==> src/rtl/memory_arbiter_if.sv <==
// rtl/memory_arbiter_if.sv - fetch, data and RAM-side signal bundle for memory_arbiter
interface memory_arbiter_if;
  logic        iREN;
  logic [31:0] iaddr;
  logic [31:0] iload;
  logic        iwait;
  logic        dREN;
  logic        dWEN;
  logic [31:0] daddr;
  logic [31:0] dstore;
  logic [31:0] dload;
  logic        dwait;
  logic        ramREN;
  logic        ramWEN;
  logic [31:0] ramaddr;
  logic [31:0] ramstore;
  logic [31:0] ramload;
  logic [1:0]  ramstate;
  logic        err;

  // Arbiter side: takes requests and RAM status, drives responses and RAM strobes.
  modport slave (
    input  iREN, iaddr, dREN, dWEN, daddr, dstore, ramload, ramstate,
    output iload, iwait, dload, dwait, ramREN, ramWEN, ramaddr, ramstore, err
  );

  // Environment side: CPU requesters plus the RAM model.
  modport master (
    output iREN, iaddr, dREN, dWEN, daddr, dstore, ramload, ramstate,
    input  iload, iwait, dload, dwait, ramREN, ramWEN, ramaddr, ramstore, err
  );
endinterface

==> src/rtl/memory_arbiter.sv <==
// rtl/memory_arbiter.sv - round-robin fetch/data arbiter in front of a single-port RAM with access timeout
module memory_arbiter #(
  parameter int unsigned TIMEOUT = 15
) (
  input  logic             CLK,
  input  logic             nRST,
  memory_arbiter_if.slave  bus
);

  typedef enum logic [1:0] {IDLE, DACC, IACC, ABORT} state_t;

  localparam logic [1:0] RAM_ACCESS = 2'b10;
  localparam logic [1:0] RAM_ERROR  = 2'b11;
  localparam logic       SIDE_D     = 1'b0;
  localparam logic       SIDE_I     = 1'b1;
  // Counter value seen in the last access cycle allowed before giving up.
  localparam logic [7:0] LAST_CYCLE = 8'(TIMEOUT - 1);

  state_t      state;
  logic        last_grant;
  logic [7:0]  cnt;
  logic [31:0] addr_q;
  logic [31:0] store_q;
  logic        ren_q;
  logic        wen_q;
  logic        err_q;
  logic [31:0] iload_q;
  logic [31:0] dload_q;

  logic        in_access;
  logic        done;
  logic        fail;
  logic        d_req;
  logic        grant_d;
  logic        grant_i;

  // Arbitration and completion/abort decisions for the current cycle.
  always_comb begin
    in_access = (state == DACC) || (state == IACC);
    done      = in_access && (bus.ramstate == RAM_ACCESS);
    fail      = in_access && !done && ((bus.ramstate == RAM_ERROR) || (cnt == LAST_CYCLE));
    d_req     = bus.dREN || bus.dWEN;
    // On a tie the side that was not served last wins; reset leaves fetch as last so data wins first.
    grant_d   = d_req && (!bus.iREN || (last_grant == SIDE_I));
    grant_i   = bus.iREN && !grant_d;
  end

  // Access FSM: latches the granted request and owns all registered outputs.
  always_ff @(posedge CLK) begin
    if (!nRST) begin
      state      <= IDLE;
      last_grant <= SIDE_I;
      cnt        <= 8'd0;
      addr_q     <= 32'd0;
      store_q    <= 32'd0;
      ren_q      <= 1'b0;
      wen_q      <= 1'b0;
      err_q      <= 1'b0;
      iload_q    <= 32'd0;
      dload_q    <= 32'd0;
    end else begin
      case (state)
        IDLE: begin
          err_q <= 1'b0;
          cnt   <= 8'd0;
          if (grant_d) begin
            state   <= DACC;
            addr_q  <= bus.daddr;
            store_q <= bus.dstore;
            // A simultaneous read and write request is served as a write.
            ren_q   <= !bus.dWEN;
            wen_q   <= bus.dWEN;
          end else if (grant_i) begin
            state  <= IACC;
            addr_q <= bus.iaddr;
            ren_q  <= 1'b1;
            wen_q  <= 1'b0;
          end
        end
        DACC, IACC: begin
          if (done) begin
            state      <= IDLE;
            ren_q      <= 1'b0;
            wen_q      <= 1'b0;
            last_grant <= (state == IACC) ? SIDE_I : SIDE_D;
            if (ren_q && (state == IACC)) iload_q <= bus.ramload;
            if (ren_q && (state == DACC)) dload_q <= bus.ramload;
          end else if (fail) begin
            // Aborted access still counts as a turn so the other side is not starved.
            state      <= ABORT;
            ren_q      <= 1'b0;
            wen_q      <= 1'b0;
            err_q      <= 1'b1;
            last_grant <= (state == IACC) ? SIDE_I : SIDE_D;
          end else begin
            cnt <= cnt + 8'd1;
          end
        end
        ABORT: begin
          state <= IDLE;
          err_q <= 1'b0;
        end
        default: begin
          state <= IDLE;
          ren_q <= 1'b0;
          wen_q <= 1'b0;
          err_q <= 1'b0;
        end
      endcase
    end
  end

  // Waits and loads bypass the registers only in the completion cycle.
  always_comb begin
    bus.iwait    = !(done && (state == IACC));
    bus.dwait    = !(done && (state == DACC));
    bus.iload    = (done && (state == IACC) && ren_q) ? bus.ramload : iload_q;
    bus.dload    = (done && (state == DACC) && ren_q) ? bus.ramload : dload_q;
    bus.ramREN   = ren_q;
    bus.ramWEN   = wen_q;
    bus.ramaddr  = addr_q;
    bus.ramstore = store_q;
    bus.err      = err_q;
  end

endmodule

==> src/flat_wrapper.sv <==
// flat-port wrapper written by rule: the top's interface ports become plain ports
module memory_arbiter_flat 
#(
  parameter int unsigned TIMEOUT = 15
)
  (CLK, nRST, bus_iREN, bus_iaddr, bus_dREN, bus_dWEN, bus_daddr, bus_dstore, bus_ramload, bus_ramstate, bus_iload, bus_iwait, bus_dload, bus_dwait, bus_ramREN, bus_ramWEN, bus_ramaddr, bus_ramstore, bus_err);
  memory_arbiter_if bus_i ();
  input  logic CLK;
  input  logic nRST;
  input wire logic [$bits(bus_i.iREN)-1:0] bus_iREN;
  input wire logic [$bits(bus_i.iaddr)-1:0] bus_iaddr;
  input wire logic [$bits(bus_i.dREN)-1:0] bus_dREN;
  input wire logic [$bits(bus_i.dWEN)-1:0] bus_dWEN;
  input wire logic [$bits(bus_i.daddr)-1:0] bus_daddr;
  input wire logic [$bits(bus_i.dstore)-1:0] bus_dstore;
  input wire logic [$bits(bus_i.ramload)-1:0] bus_ramload;
  input wire logic [$bits(bus_i.ramstate)-1:0] bus_ramstate;
  output wire logic [$bits(bus_i.iload)-1:0] bus_iload;
  output wire logic [$bits(bus_i.iwait)-1:0] bus_iwait;
  output wire logic [$bits(bus_i.dload)-1:0] bus_dload;
  output wire logic [$bits(bus_i.dwait)-1:0] bus_dwait;
  output wire logic [$bits(bus_i.ramREN)-1:0] bus_ramREN;
  output wire logic [$bits(bus_i.ramWEN)-1:0] bus_ramWEN;
  output wire logic [$bits(bus_i.ramaddr)-1:0] bus_ramaddr;
  output wire logic [$bits(bus_i.ramstore)-1:0] bus_ramstore;
  output wire logic [$bits(bus_i.err)-1:0] bus_err;
  assign bus_i.iREN = bus_iREN;
  assign bus_i.iaddr = bus_iaddr;
  assign bus_i.dREN = bus_dREN;
  assign bus_i.dWEN = bus_dWEN;
  assign bus_i.daddr = bus_daddr;
  assign bus_i.dstore = bus_dstore;
  assign bus_i.ramload = bus_ramload;
  assign bus_i.ramstate = bus_ramstate;
  assign bus_iload = bus_i.iload;
  assign bus_iwait = bus_i.iwait;
  assign bus_dload = bus_i.dload;
  assign bus_dwait = bus_i.dwait;
  assign bus_ramREN = bus_i.ramREN;
  assign bus_ramWEN = bus_i.ramWEN;
  assign bus_ramaddr = bus_i.ramaddr;
  assign bus_ramstore = bus_i.ramstore;
  assign bus_err = bus_i.err;
  memory_arbiter #(.TIMEOUT(TIMEOUT)) u_core (.CLK(CLK), .nRST(nRST), .bus(bus_i));
endmodule
==> config.mk <==
export PLATFORM = asap7
export DESIGN_NAME = memory_arbiter_flat
export DESIGN_NICKNAME = d
export VERILOG_FILES = /design/src/rtl/memory_arbiter_if.sv /design/src/rtl/memory_arbiter.sv /design/src/flat_wrapper.sv
export SDC_FILE = /design/constraint.sdc
export NUM_CORES = 1
export LEC_CHECK = 0
export BUFFER_PORTS_ARGS = -buffer_cell BUFx3_ASAP7_75t_R
export CAP_MARGIN = 0
export CORE_MARGIN = 1
export CORE_UTILIZATION = 52
export CORNER = BC
export DETAILED_ROUTE_END_ITERATION = 16
export PLACE_DENSITY = 0.82
export SKIP_CTS_REPAIR_TIMING = 1
export SKIP_LAST_GASP = 1
export SYNTH_ARGS = -nofsm -noshare
export SYNTH_HDL_FRONTEND = slang
export SYNTH_SLANG_ARGS = --single-unit
==> constraint.sdc <==
# times in ps, capacitances in fF
create_clock -name CLK -period 230 [get_ports CLK]
set_input_delay 34.5 -clock CLK [delete_from_list [all_inputs] [get_ports CLK]]
set_output_delay 34.5 -clock CLK [all_outputs]
set_load 2 [all_outputs]
==> results of run 1 <==
per-layer routing:
| metal | routed length, µm | part of all wire [%] | track usage, % |
|---|---|---|---|
| M2 | 895 | 37 | 25.1 |
| M5 | 107 | 4.4 | 3.48 |
| M3 | 1070 | 44 | 18.8 |
| M6 | 0 | 0 | 0 |
| M4 | 366 | 15 | 6.69 |
| M7 | 0 | 0 | 0 |
per-stage QoR:
| step | util (%) | setup slack [ps] |
|---|---|---|
| after floorplan | - | 24.1 |
| after global placement | 65.9 | 7.71 |
| after detailed placement | 65.9 | 6.03 |
| after CTS | 69.3 | -53.8 |
| after global routing | 73.8 | -52.7 |
| final | 73.8 | -48.1 |
cell families (layout without fill, tap and decap cells):
logic type / after synthesis / count (layout)
xor gates and xnor gates: 2 / 2
DFF: 142 / 142
and+or+nand+nor: 146 / 147
adders and majority gates: 1 / 1
buffers and inverters: 145 / 487
AOI/OAI and AO/OA: 319 / 319
power breakdown:
| part | internal, mW | total [mW] | switching [mW] |
|---|---|---|---|
| registers | 1.31 | 1.39 | 0.0725 |
| clock network | 0.707 | 1.11 | 0.401 |
| logic | 0.989 | 1.84 | 0.850 |
| total | 3.01 | 4.33 | 1.32 |
synthesized netlist by cell type (2+ instances only):
| library cell | count | area, µm² |
|---|---|---|
| BUFx4f | 11 | 1.28 |
| XOR2x2 | 2 | 0.321 |
| DFFHQNx1 | 142 | 41.4 |
| OR2x2 | 6 | 0.525 |
| NOR2x1 | 4 | 0.350 |
| AND3x1 | 6 | 0.525 |
| BUFx3 | 4 | 0.350 |
| OA211x2 | 132 | 15.4 |
| BUFx2 | 47 | 3.43 |
| OR4x1 | 3 | 0.306 |
| INVx1 | 74 | 3.24 |
| BUFx6f | 7 | 1.02 |
| AOI21x1 | 2 | 0.233 |
| AND4x1 | 4 | 0.408 |
| AND2x2 | 37 | 3.24 |
| INVx2 | 2 | 0.117 |
| OAI21x1 | 5 | 0.583 |
| OA21x2 | 73 | 7.45 |
| AO21x1 | 103 | 9.01 |
| NOR3x1 | 2 | 0.321 |
| OR3x1 | 6 | 0.525 |
| NAND2x1 | 72 | 6.30 |
sequential cells by signal, summed over array words and instances (netlist names):
signal,cells
u_core.bus.err,1
u_core.bus.ramREN,1
u_core.bus.ramWEN,1
u_core.bus.ramaddr,32
u_core.bus.ramstore,32
u_core.cnt,8
u_core.dload_q,32
u_core.iload_q,32
u_core.last_grant,1
u_core.state,2
critical path, stage by stage (launching register included):
cell and delay (ps):
DFFHQNx2 46, INVx1 10, OR4x2 39, BUFx10 25, NAND2x2 15, OA21x2 17, BUFx3 13
cell usage in the layout (no fill, tap or decap), types with 2 or more instances in the layout:
cell / n
BUFx3: 289
DFFHQNx1: 141
OA211x2: 132
AO21x1: 103
INVx1: 73
OA21x2: 73
BUFx2: 68
NAND2x1: 53
AND2x2: 37
NAND2x2: 19
BUFx10: 18
BUFx6f: 16
OR3x1: 6
OR2x2: 6
AND3x1: 6
OAI21x1: 5
NOR2x1: 4
AND4x1: 4
INVx5: 4
BUFx4f: 4
INVx2: 3
OR4x2: 3
BUFx12: 3
BUFx24: 3
NOR3x1: 2
AOI21x1: 2
XOR2x2: 2
INVx3: 2
BUFx12f: 2
final cells by class:
type	count	area share, %
multi-input cells	469	35.6
flip-flops and latches	142	30.4
repair buffers	379	24.8
clock buffers	25	4.09
inverters	76	2.47
well taps	100	2.14
clock inverters	7	0.493
worst paths after layout:
| path | startpoint | to | slack [ps] | depth (start not counted) |
|---|---|---|---|---|
| setup / recovery | u_core.state[1] | bus_dload[28] | -48 | 6 |
| hold / removal | bus_dstore[26] | u_core.bus.ramstore[26] | 4 | 3 |
| setup reg to reg | u_core.state[0] | u_core.bus.ramaddr[7] | 29 | 6 |
| hold reg to reg | u_core.last_grant | u_core.last_grant | 51 | 2 |
==> out/qor.csv, run 1 <==
metric;value;unit
fp.dieArea;247;µm²
ys.flop_type;DFFHQNx1;
yosys.area_share.simple;13.7;%
rsz0062_at_grt;yes;
viasPerCell;6.93;
whs;3.54;ps
min_period;278;ps
hpwlAfterDp;1680;µm
clk_path_buf_depth;2;
endpoint_kind;output port;
status;finished, violations left;
async_reset_ff_share;0;%
synthAdderAreaFrac;0.134;%
fin_ws;-48.1;ps
max_freq;3.60;GHz
clk_latency;62;ps
worstPathRequired;196;ps
die_y;15.7;µm
htree_levels;4;
finalClockSkew;4.22;ps
initial_core_util;53.1;%
hold_viol_final;0;
ir_drop;9.00;mV
postPlaceCellArea;122;µm²
ant_nets;0;
drc;0;
drt-pass1-iter-count;4;
synth.distinct_cells;33;
rows;50;
antenna_cells;0;
nFillCells;889;
power;4.33;mW
grt_pass1_vias;7059;
critPathMaxFanout;31;
period_share;121;%
criticalPathCategory;flip-flop to output port;
synth-xor-area-share;0.327;%
pwr_density_cell;31800;mW/mm²
synth_compound_area_share;34.0;%
seqCellArea;41.4;µm²
io_pins;268;
gp_congestion;0.569;
syn2layout_area_growth;38.9;%
drive_above_1_share;63.2;%
first_iter_violations;223;
finalSetupViolations;64;
design_area;136;µm²
multi_input_area;48.4;µm²
vias;8300;
io_buffers;267;
maxSlewHeadroom;73.3;%
worstMarginPinSlew;85.4;ps
p_leak;97.5;nW
grt_max_degree;47;
cp.arrival;244;ps
syn-cell-area;98.0;µm²
stdcell_count;1198;
dp.cells;1084;
synth_comb_area_leader;compound AO/OA/AOI/OAI gates;
wl;2440;µm
synth_seq_area_share;42.2;%
ctsRootBufferMaster;BUFx4;
startpoint_type;flip-flop;
failed_checks;negative setup slack;
core;184;µm²
wl_per_cell;2.03;µm
finalSetupTns;-2480;ps
clk_pin_slew;13;ps
drv_slew;0;
ys_warn_count;1;
groute.usage.overall;10.9;%
cap_viol_max_count;0;
synth_cells;755;
grt.overflow.total;0;
clock-sinks;142;
die_width;15.7;µm
tritoncts;built;
ys_ff_latch;142;
syn_avg_cell_area;0.130;µm²
cts_made_buffers;17;
syn_nets;890;
hold_class;primary input to flip-flop;
grt_pass1_wl;3510;µm
final_nets;1220;
(Power assumes the default switching activity.)
==> run 2: changes to the inputs <==
--- a/constraint.sdc
+++ b/constraint.sdc
@@ -4,2 +4,2 @@
 set_output_delay 34.5 -clock CLK [all_outputs]
-set_load 2 [all_outputs]
+set_load 1 [all_outputs]
==> run 2 against run 1 <==
The flow still finishes with violations (negative setup slack). Setup slack better by 4.8 ps. Global-route usage about the same. Final area up 0.36%. Count of clock-buffer cells in the layout increased by 2. Critical path type unchanged. Highest routed layer unchanged.
==> out/qor.csv, run 2 (same netlist as run 1, synthesis figures left out) <==
metric;value;unit;change
status;finished, violations left;;
failed_checks;negative setup slack;;
die_width;15.7;µm;unchanged
grt.overflow.total;0;;unchanged
vias;8240;;-0.72%
die_y;15.7;µm;unchanged
cp_cell_sequence;INVx1 > OR4x2 > BUFx10 > NAND2x1 > OA21x2 > BUFx3;;
rsz0062_at_grt;yes;;
clkPwrFrac;27.6;%;+2.0 points
worstPathRequired;196;ps;about the same
finalClockSkew;4.09;ps;-0.123 ps
worstMarginPinSlew;87.9;ps;+2.55 ps
maxSlewHeadroom;72.5;%;-0.80 points
cts_made_buffers;17;;unchanged
final_common_cell;BUFx3;;
drt-pass1-iter-count;4;;unchanged
final_nets;1219;;-0.082%
initial_core_util;53.1;%;unchanged
cap_viol_max_count;0;;unchanged
cp.arrival;239;ps;-5 ps
ctsRootBufferMaster;BUFx4;;
fp.dieArea;247;µm²;unchanged
htree_levels;4;;unchanged
p_leak;98.2;nW;+0.68%
finalSetupViolations;64;;unchanged
io_buffers;267;;unchanged
core;184;µm²;unchanged
critPathTopFamily;simple AND/OR/NAND/NOR gates;;
endpoint_kind;output port;;
period_share;119;%;-2.1 points
fin_ws;-43.3;ps;+4.84 ps
max_freq;3.66;GHz;+1.8%
min_period;273;ps;-4.84 ps
m3_usage;18.4;%;-0.36 points
use_m4;6.74;%;+0.048 points
wl;2410;µm;-1.2%
drc;0;;unchanged
grt_max_degree;47;;unchanged
first_iter_violations;271;;+22%
ir_drop;9.43;mV;+4.7%
grt_pass1_wl;3510;µm;about the same
tritoncts;built;;
wl_per_cell;2.01;µm;-1.1%
pwr-share-comb;40.5;%;-1.9 points
pwr_density_cell;31600;mW/mm²;-0.56%
crit_slowest_cell;DFFHQNx1;;
top_usage_layer;M2;;
viasPerCell;6.88;;-0.64%
critPathMaxFanout;28;;-9.7%
p_int;3.08;mW;+2.5%
clk_path_buf_depth;2;;unchanged
io_pins;268;;unchanged
power.switching;1.24;mW;-6.3%
design_area;137;µm²;+0.36%
criticalPathCategory;flip-flop to output port;;
finalSetupTns;-2399;ps;+80.7 ps
cp_num_buf_inv;3;;unchanged
clk_pin_slew;13;ps;about the same
m2_usage;25.4;%;+0.28 points
drv_slew;0;;unchanged
drive_above_1_share;62.7;%;-0.49 points
clock-sinks;142;;unchanged
slowest_delay;42;ps;-3 ps
whs;3.28;ps;-0.260 ps
ant_nets;0;;unchanged
final_cell_mix;BUFx3, DFFHQNx1, OA211x2, AO21x1, INVx1;;
rows;50;;unchanged
hpwlAfterDp;1700;µm;+0.77%
groute.usage.overall;10.9;%;+0.046 points
grt_pass1_vias;7090;;+0.44%
dp.cells;1086;;+0.18%
stdcell_count;1197;;-0.083%
syn2layout_area_growth;39.4;%;
power;4.32;mW;-0.20%
postPlaceCellArea;122;µm²;about the same
hold_viol_final;0;;unchanged
startpoint_type;flip-flop;;
clk_latency;62;ps;about the same
swShare;28.7;%;-1.9 points
gp_congestion;0.571;;+0.32%
antenna_cells;0;;unchanged
seq_power_share;32.0;%;about the same
hold_class;primary input to flip-flop;;
run 2: cell types whose count changed in the layout (fill, tap and decap cells not counted), moves of 2 or more:
cell and delta:
BUFx3 +3, BUFx4f -3, BUFx6f -3, NAND2x1 +3, NAND2x2 -3, BUFx12f +2
INVx5 -2
run 2: power groups by stage:
stage                     Clock, mW  Sequential, mW  Combinational (mW)
after global placement            0            1.41                1.69
after CTS                      1.20            1.38                1.70
after floorplan                   0            1.41                1.20
after global routing           1.23            1.39                1.83
after detailed placement          0            1.41                1.69
final                          1.19            1.38                1.75
run 2: tightest hold or removal path, delay by kind of cell:
kind | cells | cell delay, ps
buf+inv | 2 | 22
compound gates | 1 | 21
run 2: metrics by stage:
stage | worst slack [ps] | utilization [%]
2_1_floorplan | 25.8 | -
3_3_place_gp | 8.41 | 66.0
3_5_place_dp | 7.42 | 66.0
4_1_cts | -46.2 | 69.7
5_1_grt | -52.1 | 74.1
6_report | -43.3 | 74.1
run 2: layout make-up:
class	count	area [µm²]
clock buffer	27	6.24
multi-input combinational	468	48.1
timing repair buffer	379	33.9
inverter	76	3.35
tap	100	2.92
clock inverter	5	0.714
fill	886	47.8
sequential	142	41.4
run 2: final timing paths:
check | startpoint | endpoint | slack, ps | cells after the start
max | u_core.state[1] | bus_dload[23] | -43 | 6
min reg2reg | u_core.cnt[6] | u_core.cnt[6] | 51 | 2
min | bus_dstore[26] | u_core.bus.ramstore[26] | 3 | 3
max reg2reg | u_core.last_grant | u_core.bus.ramaddr[22] | 24 | 6
run 2: routing by layer:
metal  share of wire, %  wire length (µm)  up-vias
M7                    0                 0        -
M6                    0                 0        0
M5                  4.3               103        0
M4                   15               351      141
M3                   45              1070      600
M2                   36               878     4216
M1                    -                 -     3283
==> run 3: changes to the inputs <==
- CORE_UTILIZATION: 52 -> 53
- CTS_BUF_LIST: unset -> BUFx4_ASAP7_75t_R
- PLACE_DENSITY: 0.82 -> 0.83
==> run 3 against run 2 <==
The run still ends with negative setup slack unresolved. Combinational power about the same. First-iteration DRC count is 18% higher. Critical path depth did not move. Setup slack improved by 2.3 ps. Largest cell class unchanged. Highest routed layer unchanged.
==> out/qor.csv, run 3 (same netlist as run 1, synthesis figures left out) <==
metric;value;unit;change
clkPwrFrac;15.7;%;-12 points
status;finished, violations left;;
place_ws;4.64;ps;-2.78 ps
grt_pass1_vias;7089;;-0.014%
endpoint_kind;output port;;
min_period;271;ps;-2.34 ps
cap_viol_max_count;0;;unchanged
ctsRootBufferMaster;BUFx4;;
drive_above_1_share;62.5;%;-0.18 points
gp_congestion;0.550;;-3.7%
clk_path_buf_depth;2;;unchanged
vias;8240;;unchanged
final_nets;1212;;-0.57%
core;183;µm²;-0.79%
power.switching;1.21;mW;-2.4%
final_cell_mix;BUFx3, DFFHQNx1, OA211x2, AO21x1, INVx1;;
clk_pin_slew;19;ps;+6 ps
hold_class;primary input to flip-flop;;
ir_drop;11.3;mV;+20%
period_share;118;%;-1.0 points
cts_made_buffers;17;;unchanged
seq_power_share;37.0;%;+5.0 points
nFillCells;908;;+2.5%
groute.usage.overall;10.9;%;about the same
initial_core_util;53.6;%;+0.42 points
antenna_cells;0;;unchanged
grt_max_degree;42;;-11%
ant_nets;0;;unchanged
drt-pass1-iter-count;4;;unchanged
critPathMaxFanout;38;;+36%
clk_latency;56;ps;-6 ps
p_leak;91.7;nW;-6.6%
p_int;2.50;mW;-19%
pwr-share-comb;47.2;%;+6.7 points
io_buffers;267;;unchanged
htree_levels;4;;unchanged
worstMarginPinSlew;83.1;ps;-4.80 ps
dp.cells;1086;;unchanged
grt.overflow.total;0;;unchanged
fin_ws;-41.0;ps;+2.34 ps
rows;50;;unchanged
clock-sinks;142;;unchanged
fin_util;72.0;%;-2.1 points
startpoint_type;flip-flop;;
grt_pass1_wl;3490;µm;-0.68%
finalClockSkew;4.21;ps;+0.119 ps
stdcell_count;1189;;-0.67%
drv_slew;0;;unchanged
hpwlAfterDp;1660;µm;-2.0%
pwr_density_cell;28200;mW/mm²;-11%
viasPerCell;6.93;;+0.67%
whs;4.44;ps;+1.16 ps
criticalPathCategory;flip-flop to output port;;
final_common_cell;BUFx3;;
finalSetupViolations;64;;unchanged
worstPathRequired;196;ps;about the same
syn2layout_area_growth;34.4;%;
failed_checks;negative setup slack;;
fp.dieArea;243;µm²;-1.6%
maxSlewHeadroom;74.0;%;+1.5 points
tritoncts;built;;
first_iter_violations;321;;+18%
wl;2350;µm;-2.5%
swShare;32.6;%;+3.9 points
rsz0062_at_grt;yes;;
hold_viol_final;0;;unchanged
die_y;15.6;µm;-0.83%
io_pins;268;;unchanged
die_width;15.6;µm;-0.83%
max_freq;3.69;GHz;+0.86%
finalSetupTns;-2335;ps;+63.6 ps
cp.arrival;236;ps;-2 ps
wl_per_cell;1.97;µm;-1.8%
drc;0;;unchanged
## run 3: layout make-up
class	count	area, µm²	area share (%)
clock inverter	14	1.39	1.05
tap	100	2.92	2.21
clock buffer	17	1.74	1.32
multi-input combinational	468	48.2	36.6
sequential	142	41.4	31.4
timing repair buffer	372	32.7	24.9
inverter	76	3.35	2.55
## run 3: power by group through the flow
stage	clock (mW)	combinational, mW	sequential, mW
4_1_cts	0.589	1.71	1.37
5_1_grt	0.617	1.83	1.38
3_3_place_gp	0	1.69	1.41
3_5_place_dp	0	1.70	1.41
2_1_floorplan	0	1.20	1.41
6_report	0.585	1.75	1.37
## run 3: worst paths after layout
kind / startpoint / end / slack (ps) / cells past startpoint
worst max-delay path: u_core.state[0] / bus_iload[29] / -41 / 6
worst min-delay path: bus_dWEN / u_core.bus.ramREN / 4 / 3
worst max register to register: u_core.cnt[6] / u_core.cnt[5] / 33 / 5
worst min register to register: u_core.cnt[6] / u_core.cnt[6] / 51 / 2
## run 3: metal layers
layer	vias to the layer above	part of all wire (%)	wire length (µm)	GRT usage [%]
M1	3268	-	-	-
M2	4227	36	841	24.5
M3	602	45	1060	19.3
M4	143	14	328	6.39
M5	0	4.8	112	4.07
M6	0	0	0	0
M7	-	0	0	0
## run 3: through the flow
| stage | instance area (µm²) | power (mW) |
|---|---|---|
| 3_3_place_gp | 122 | 3.10 |
| 3_5_place_dp | 122 | 3.11 |
| 5_1_grt | 132 | 3.83 |
| 6_report | 132 | 3.71 |
| 4_1_cts | 125 | 3.67 |
| 2_1_floorplan | 98.0 | 2.60 |
## run 3: worst max-delay path, cell delays in order, from the launching register on
cell and delay [ps]:
DFFHQNx1 45, INVx1 11, OR4x2 42, BUFx12f 21
NAND2x2 15, OA21x2 17, BUFx3 12
